==> src/rtl/alu_cmd_sequencer_if.sv <==
`timescale 1ns/1ps
// alu_cmd_sequencer_if: command, ALU pin and result bundle of the ALU command sequencer
interface alu_cmd_sequencer_if;
    logic        cmd_valid;
    logic        cmd_ready;
    logic [11:0] cmd_data;
    logic        alu_en;
    logic [2:0]  alu_opcode;
    logic [3:0]  alu_in_1;
    logic [3:0]  alu_in_2;
    logic [3:0]  alu_out;
    logic        res_valid;
    logic        res_ready;
    logic [3:0]  res_data;
    logic        busy;
    modport master (
        input  cmd_valid, cmd_data, alu_out, res_ready,
        output cmd_ready, alu_en, alu_opcode, alu_in_1, alu_in_2, res_valid, res_data, busy
    );
    modport slave (
        output cmd_valid, cmd_data, alu_out, res_ready,
        input  cmd_ready, alu_en, alu_opcode, alu_in_1, alu_in_2, res_valid, res_data, busy
    );
endinterface

==> src/rtl/alu_cmd_sequencer.sv <==
`timescale 1ns/1ps
// alu_cmd_sequencer: FIFO-buffered ALU command issue with fixed-latency capture and valid/ready results.
// Optional ALU_CHAIN_EN: a set chain flag feeds the previous result in place of operand A.
module alu_cmd_sequencer #(
    parameter int DEPTH   = 4,
    parameter int ALU_LAT = 1
) (
    input logic clk,
    input logic rst,
    alu_cmd_sequencer_if.master bus
);
    localparam int AW = $clog2(DEPTH);
    localparam int CW = AW + 1;
    typedef enum logic [1:0] {IDLE, ISSUE, WAIT, RESP} state_t;
    state_t state_q, state_d;
    logic [11:0] mem_q [DEPTH];
    logic [AW-1:0] wr_q, wr_d, rd_q, rd_d;
    logic [CW-1:0] cnt_q, cnt_d;
    logic rdy_q, rdy_d;
    logic [3:0] wait_q, wait_d;
    logic en_q, en_d;
    logic [2:0] op_q, op_d;
    logic [3:0] in1_q, in1_d, in2_q, in2_d;
    logic rv_q, rv_d;
    logic [3:0] rdat_q, rdat_d;
    logic [3:0] last_q, last_d;
    logic [11:0] head;
    logic [3:0] opa;
    logic push, pop;
    assign head = mem_q[rd_q];
    assign push = bus.cmd_valid && rdy_q;
`ifdef ALU_CHAIN_EN
    assign opa = head[11] ? last_q : head[7:4];
    always_comb last_d = (state_q == WAIT && wait_q == 4'd0) ? bus.alu_out : last_q;
`else
    logic unused_chain;
    assign opa = head[7:4];
    assign unused_chain = head[11] ^ (|last_q);
    always_comb last_d = 4'd0;
`endif
    always_comb begin
        state_d = state_q;
        pop = 1'b0;
        wait_d = wait_q;
        rv_d = rv_q;
        rdat_d = rdat_q;
        case (state_q)
            IDLE: pop = cnt_q != '0;
            ISSUE: begin
                state_d = WAIT;
                wait_d = 4'(ALU_LAT - 1);
            end
            WAIT: begin
                state_d = (wait_q == 4'd0) ? RESP : WAIT;
                rv_d = wait_q == 4'd0;
                rdat_d = (wait_q == 4'd0) ? bus.alu_out : rdat_q;
                wait_d = (wait_q == 4'd0) ? wait_q : wait_q - 4'd1;
            end
            RESP: if (bus.res_ready) begin
                state_d = IDLE;
                rv_d = 1'b0;
                pop = cnt_q != '0;
            end
            default: state_d = IDLE;
        endcase
        // A pop always launches the next issue, whether from IDLE or straight out of RESP
        state_d = pop ? ISSUE : state_d;
        en_d = pop;
        op_d = pop ? head[10:8] : 3'd0;
        in1_d = pop ? opa : 4'd0;
        in2_d = pop ? head[3:0] : 4'd0;
        wr_d = wr_q + AW'(push);
        rd_d = rd_q + AW'(pop);
        cnt_d = cnt_q + CW'(push) - CW'(pop);
        rdy_d = cnt_d < CW'(DEPTH);
    end
    always_ff @(posedge clk or posedge rst) begin
        if (rst) begin
            state_q <= IDLE;
            wr_q <= '0;
            rd_q <= '0;
            cnt_q <= '0;
            rdy_q <= 1'b0;
            wait_q <= 4'd0;
            en_q <= 1'b0;
            op_q <= 3'd0;
            in1_q <= 4'd0;
            in2_q <= 4'd0;
            rv_q <= 1'b0;
            rdat_q <= 4'd0;
            last_q <= 4'd0;
        end else begin
            state_q <= state_d;
            wr_q <= wr_d;
            rd_q <= rd_d;
            cnt_q <= cnt_d;
            rdy_q <= rdy_d;
            wait_q <= wait_d;
            en_q <= en_d;
            op_q <= op_d;
            in1_q <= in1_d;
            in2_q <= in2_d;
            rv_q <= rv_d;
            rdat_q <= rdat_d;
            last_q <= last_d;
        end
    end
    always_ff @(posedge clk) if (push) mem_q[wr_q] <= bus.cmd_data;
    assign bus.cmd_ready = rdy_q;
    assign bus.alu_en = en_q;
    assign bus.alu_opcode = op_q;
    assign bus.alu_in_1 = in1_q;
    assign bus.alu_in_2 = in2_q;
    assign bus.res_valid = rv_q;
    assign bus.res_data = rdat_q;
    assign bus.busy = state_q != IDLE || cnt_q != '0;
endmodule

==> src/flat_wrapper.sv <==
// flat-port wrapper written by rule: the top's interface ports become plain ports
module alu_cmd_sequencer_flat 
#(
    parameter int DEPTH   = 4,
    parameter int ALU_LAT = 1
)
  (clk, rst, bus_cmd_valid, bus_cmd_data, bus_alu_out, bus_res_ready, bus_cmd_ready, bus_alu_en, bus_alu_opcode, bus_alu_in_1, bus_alu_in_2, bus_res_valid, bus_res_data, bus_busy);
  alu_cmd_sequencer_if bus_i ();
  input logic clk;
  input logic rst;
  input wire logic [$bits(bus_i.cmd_valid)-1:0] bus_cmd_valid;
  input wire logic [$bits(bus_i.cmd_data)-1:0] bus_cmd_data;
  input wire logic [$bits(bus_i.alu_out)-1:0] bus_alu_out;
  input wire logic [$bits(bus_i.res_ready)-1:0] bus_res_ready;
  output wire logic [$bits(bus_i.cmd_ready)-1:0] bus_cmd_ready;
  output wire logic [$bits(bus_i.alu_en)-1:0] bus_alu_en;
  output wire logic [$bits(bus_i.alu_opcode)-1:0] bus_alu_opcode;
  output wire logic [$bits(bus_i.alu_in_1)-1:0] bus_alu_in_1;
  output wire logic [$bits(bus_i.alu_in_2)-1:0] bus_alu_in_2;
  output wire logic [$bits(bus_i.res_valid)-1:0] bus_res_valid;
  output wire logic [$bits(bus_i.res_data)-1:0] bus_res_data;
  output wire logic [$bits(bus_i.busy)-1:0] bus_busy;
  assign bus_i.cmd_valid = bus_cmd_valid;
  assign bus_i.cmd_data = bus_cmd_data;
  assign bus_i.alu_out = bus_alu_out;
  assign bus_i.res_ready = bus_res_ready;
  assign bus_cmd_ready = bus_i.cmd_ready;
  assign bus_alu_en = bus_i.alu_en;
  assign bus_alu_opcode = bus_i.alu_opcode;
  assign bus_alu_in_1 = bus_i.alu_in_1;
  assign bus_alu_in_2 = bus_i.alu_in_2;
  assign bus_res_valid = bus_i.res_valid;
  assign bus_res_data = bus_i.res_data;
  assign bus_busy = bus_i.busy;
  alu_cmd_sequencer #(.DEPTH(DEPTH), .ALU_LAT(ALU_LAT)) u_core (.clk(clk), .rst(rst), .bus(bus_i));
endmodule
==> config.mk <==
export PLATFORM = ihp-sg13g2
export DESIGN_NAME = alu_cmd_sequencer_flat
export DESIGN_NICKNAME = d
export VERILOG_FILES = /design/src/rtl/alu_cmd_sequencer_if.sv /design/src/rtl/alu_cmd_sequencer.sv /design/src/flat_wrapper.sv
export SDC_FILE = /design/constraint.sdc
export NUM_CORES = 1
export LEC_CHECK = 0
export BUFFER_PORTS_ARGS = -buffer_cell sg13g2_buf_2
export CORE_ASPECT_RATIO = 0.5
export CORE_UTILIZATION = 51
export CTS_CLUSTER_DIAMETER = 120
export DETAILED_ROUTE_END_ITERATION = 6
export PLACE_DENSITY = 0.82
export RECOVER_POWER = 50
export SYNTH_ARGS = -nofsm -noshare
export SYNTH_HDL_FRONTEND = slang
export SYNTH_SLANG_ARGS = --single-unit
==> constraint.sdc <==
create_clock -name clk -period 1 [get_ports clk]
set_input_delay 0.2 -clock clk [delete_from_list [all_inputs] [get_ports clk]]
set_output_delay 0.2 -clock clk [all_outputs]
set_load 0.05 [all_outputs]
# Word-level counts from Yosys, hierarchy flattened
# Memory sizes are Yosys's and may differ from the RTL's.
# Cells that the tools add are included.
[totals]
ff_bits = 31
mem_count = 1
inputBits = 20
ramBits = 48
[classes]
add_sub_neg = 5
order_cmp = 1
eq_ne = 6
muxes = 15
reduce_logical = 13
[memory_table]
columns = ["name", "words", "width", "rd", "rd_clocked_by_memory_dff", "write_ports", "line", "rtl"]
rows = [
  ["u_core.mem_q", 4, 12, 1, 0, 1, "alu_cmd_sequencer.sv:16", "logic [11:0] mem_q [DEPTH];"],
]
[ops]
columns = ["op", "n"]
rows = [
  ["$mux W4", 3],
  ["$pmux W4 S2", 1],
  ["$reduce_and A2 Y1", 4],
  ["$pmux W2 S3", 1],
  ["$reduce_bool A2 Y1", 3],
  ["$mux W1", 5],
  ["$add A2 B1 Y2", 2],
  ["$eq A2 B2 Y1 const B", 2],
  ["$logic_not A4 Y1", 1],
  ["$mux W2", 2],
  ["$ne A2 B2 Y1 const B", 2],
  ["$pmux W1 S2", 2],
  ["$reduce_bool A4 Y1", 1],
  ["$sub A4 B1 Y4 const B", 1],
  ["$add A3 B1 Y3", 1],
  ["$lt A3 B3 Y1 const B", 1],
  ["$mux W3", 1],
  ["$ne A3 B2 Y1 const B", 1],
  ["$reduce_bool A3 Y1", 1],
  ["$sub A3 B1 Y3", 1],
  ["$eq A2 B1 Y1 const B", 1],
  ["$logic_not A2 Y1", 1],
  ["$logic_and A1 B1 Y1", 1],
  ["$logic_or A1 B1 Y1", 1],
]

# Depth between registers and ports, before layout
[logic_depth]
depth_word = 5
ltp_mapped = 7
mapped_depth_nobuf = 5

# Worst setup path before layout
# No wires, ideal clock.
[synth_path]
path_type = "reg-to-reg"
start = "reg u_core.rdy_q (netlist: u_core.bus.cmd_ready)"
end = "mem u_core.mem_q[1][10]"
n_path_buf = 1
path_stages_with_launch = 6
arrival_time_ns = 1.016
slack_ns = -0.137
setup_ns = 0.122
period_less_slack_ns = 1.137
path_cell_list = "dfrbpq_1 > and2_1 > nand2_1 > nor2_1 > buf_4 > mux2_1"
[synth_between]
elab_chain_cells = 3
[synth_rtl]
columns = ["element", "line", "rtl"]
rows = [
  ["from (decl)", "alu_cmd_sequencer.sv:19", "logic rdy_q, rdy_d;"],
  ["from (signal assigned)", "alu_cmd_sequencer.sv:97", "rdy_q <= rdy_d;"],
  ["$logic_and A1 B1 Y1", "alu_cmd_sequencer.sv:31", "assign push = bus.cmd_valid && rdy_q;"],
  ["$mux W1", "alu_cmd_sequencer.sv:108", "always_ff @(posedge clk) if (push) mem_q[wr_q] <= bus.cmd_data;"],
  ["$mux W1 (not written as such)", "alu_cmd_sequencer.sv:108", ""],
  ["to (decl)", "alu_cmd_sequencer.sv:16", ""],
]
# Every way passes these cells.

# Worst setup path in the final report
[layout_path]
start = "reg u_core.state_q[1]"
end = "out bus_busy"
[layout_between]
elab_chain_cells = 2
[layout_rtl]
columns = ["element", "line", "rtl"]
rows = [
  ["from (decl)", "alu_cmd_sequencer.sv:15", "state_t state_q, state_d;"],
  ["from (signal assigned)", "alu_cmd_sequencer.sv:93", "state_q <= state_d;"],
  ["$reduce_bool A2 Y1", "alu_cmd_sequencer.sv:116", "assign bus.busy = state_q != IDLE || cnt_q != '0;"],
  ["$logic_or A1 B1 Y1", "alu_cmd_sequencer.sv:116", ""],
  ["to (decl)", "flat_wrapper.sv:22", "output wire logic [$bits(bus_i.busy)-1:0] bus_busy;"],
]
# Every way passes these cells.

==> run metrics <==
critical setup path kind flop to output pin; max-fanout violation count 1; post-DP HPWL 6870 microns; Tot GR Track Use 6.58%; Metal2 Wirelength 5440 microns; Startpoint Class flop; crit-path cells or2_2, nand2b_2, buf_8; number of global-route vias before repair 2248; Crit path required time approximately 0.80 ns; DR pass1 iterations 4; CTS Sinks 75; DR DRC count 0; failing checks max-fanout violations, negative setup slack; largest net degree at the start of global routing 17; number of stages on the worst setup path 3; Clk pwr share 24.4%; Mapped Area 5860 sq um; Port Buf Inserts 37; Final Cell Area 7560 sq um; Clk Tree Root Cell buf_8; wire length on Metal4 between 150 and 200 microns; Yosys top cell area share 62.8%; Seq pwr share 48.2%; f_max 971 MHz; initial DRC count 145; Post-DP Area 6680 sq um; Post-synth top flop dfrbpq_1; P_int 0.0105 W; Top delay family on crit path simple AND/OR/NAND/NOR gates; final WL just under 10000 microns; VDD IR max around 17 mV; Crit Path Max Fanout 3; # Taps 0; Synth area leaders dfrbpq_1 63%, mux2_1 15%, mux4_1 7.2%; max cap viols 0; Core Box Area roughly 11000 sq um; final setup fails 2; Clock Pin Slew Worst Setup and Hold Paths 0.03 ns; Power per Cell Area 1830 nW/um^2; Hold Vio Cnt, Final 0; Die Ht between 100 and 150 microns; Worst Tran Pin Value 0.244 ns; initial antenna violation count 0; sequential area share after synthesis 62.8%; Final period util 103%; routability congestion estimate 0.453; first-pass GRT wire length 15200 microns; area grow syn2layout 29.1%; Combinational Power Share 27.4%; Worst Path Buf+Inv 1; CTS tree done; diodes inserted 0; latest clock arrival within the worst-skew pair between 0.2 and 0.3 ns; Hold Crit Class input port to flop; hold path depth 2; reg2reg path depth 5; Tot Pwr 0.0138 W; Clock Tree Buf Depth 2; cells after synthesis about 220; final worst setup slack -0.0296 ns; Final nets 371; Vias/cell 5.83; Finished Core Util 69.6%; Cell Rows 19; Max-Slew Margin vs Limit 90.3%; Clock Skew 0.00354 ns; Starting Density between 50% and 60%; Synth top cells by count 75 x dfrbpq_1, 49 x mux2_1, 14 x and2_1; worst path arrival time 0.83 ns; Critical Path End Type output pin; status finished, violations left; share of layout cells above drive strength 1 a little under a fifth; post-route minimum period 1.03 ns; RSZ-0062 raised after global routing yes; ANT nets after route 0; Psw 0.00334 W; FILL cells 440; GRT overflow 0; Yosys top cell by area dfrbpq_1; Vias 2065; crit-path max cell delay 0.19 ns; CTS Buf Count 17; htree depth 4; count leader, synth dfrbpq_1; die width between 150 and 200 microns; routed length per instance 27.1 microns; Synth Warn # 1; Lkg Pwr 272 nW; Die Area 20700 sq um; DR top layer Metal4; Sw Share about a quarter; Metal3 Wirelength 3990 microns; Slew Viols, Final 0; I/O pin count 39; synthesis-stage register bit count 75; Mapped Avg Cell Area approximately 26 sq um; distinct cell type count after synthesis 32; Critical-path top delay cell dfrbpq_2
power by group through the flow:
| stage | combinational (W) | clock, W | sequential, W |
|---|---|---|---|
| floorplan | 0.00232 | 0 | 0.00707 |
| global placement | 0.00359 | 0 | 0.00661 |
| detailed placement | 0.00369 | 0 | 0.00668 |
| CTS | 0.00379 | 0.00343 | 0.00666 |
| global route | 0.00408 | 0.00356 | 0.00678 |
| finish | 0.00379 | 0.00337 | 0.00666 |
per-stage QoR:
step	setup TNS, ns	setup slack [ns]	std cells	hold WS [ns]
finish	-0.0422	-0.0296	354	0.103
global route	-0.568	-0.0843	354	0.0777
CTS	-0.0766	-0.0584	349	0.0886
detailed placement	-0.289	-0.0374	322	0.285
global placement	0	0.00815	322	0.275
floorplan	0	0.00564	266	0.264
logic make-up after synthesis:
family / count (synthesis) / synth area share [%]
buffers and inverters: 19 / 3.04
XOR/XNOR: 5 / 1.24
other: 1 / 0.124
AND/OR/NAND/NOR: 47 / 7.62
multiplexers: 60 / 22.3
flip-flops: 75 / 62.8
AO/OA/AOI/OAI: 16 / 2.88
layout by cell type (no fill, tap or decap), types with 4 or more instances in the layout:
cell type  Yosys  layout
mux2_1        49      49
o21ai_1        5       5
xnor2_1        4       4
nor3_2         0       4
and2_1        14      14
a21oi_1        5       5
dfrbpq_2       0       5
nand2_1        7       5
nand3_1        6       6
inv_1          7      12
buf_1          2      46
buf_2          7      23
buf_4          1       6
buf_16         0      16
mux4_1        11      11
tiehi          1      44
buf_8          2       4
dfrbpq_1      75      70
worst reg2reg max path, stage by stage (launching register included):
cell and delay, ns:
dfrbpq_2 0.19, or2_2 0.14, buf_1 0.12, and3_2 0.13
and4_1 0.11, or4_1 0.21
final timing paths:
kind	slack, ns	startpoint	endpoint
worst max-delay path	-0.03	u_core.state_q[1]	bus_busy
max in group asynchronous	0.43	rst	u_core.bus.alu_in_2[3]
worst max register to register	-0.01	u_core.state_q[1]	u_core.bus.cmd_ready
worst min register to register	0.30	u_core.bus.res_valid	u_core.bus.res_valid
worst min-delay path	0.10	bus_alu_out[2]	u_core.bus.res_data[2]
min in group asynchronous	0.25	rst	u_core.state_q[0]
area by class of cell:
| cell class | instances | area (sq um) | share of cell area (%) |
|---|---|---|---|
| Clock inverter | 5 | 27.2 | 0.360 |
| Sequential cell | 75 | 3680 | 48.7 |
| Timing Repair Buffer | 78 | 700 | 9.26 |
| Tie cell | 44 | 319 | 4.22 |
| Clock buffer | 17 | 749 | 9.91 |
| Inverter | 7 | 38.1 | 0.504 |
| Multi-Input combinational cell | 128 | 2040 | 27.0 |
sequential cells by signal, summed over array words and instances, names as in the netlist:
| register | cells |
|---|---|
| u_core.wr_q | 2 |
| u_core.wait_q | 4 |
| u_core.cnt_q | 3 |
| u_core.bus.alu_in_2 | 4 |
| u_core.bus.cmd_ready | 1 |
| u_core.bus.res_data | 4 |
| u_core.bus.alu_en | 1 |
| u_core.rd_q | 2 |
| u_core.mem_q | 44 |
| u_core.bus.alu_opcode | 3 |
| u_core.bus.alu_in_1 | 4 |
| u_core.state_q | 2 |
| u_core.bus.res_valid | 1 |
per-layer routing:
metal,track usage (%),vias to the layer above
Metal1,-,1087
Metal2,17.0,943
Metal3,9.95,35
Metal4,0.109,0
Metal5,0,-
repair_timing:
action | 4_1_cts | 5_1_grt
cloned | 0 | 0
setup buffers | 5 | 5
hold buffers | 0 | 0
pin swaps | 2 | 4
endpoints found under the setup margin | 2 | 33
gates resized for setup | 7 | 9
(Power assumes the default switching activity.)
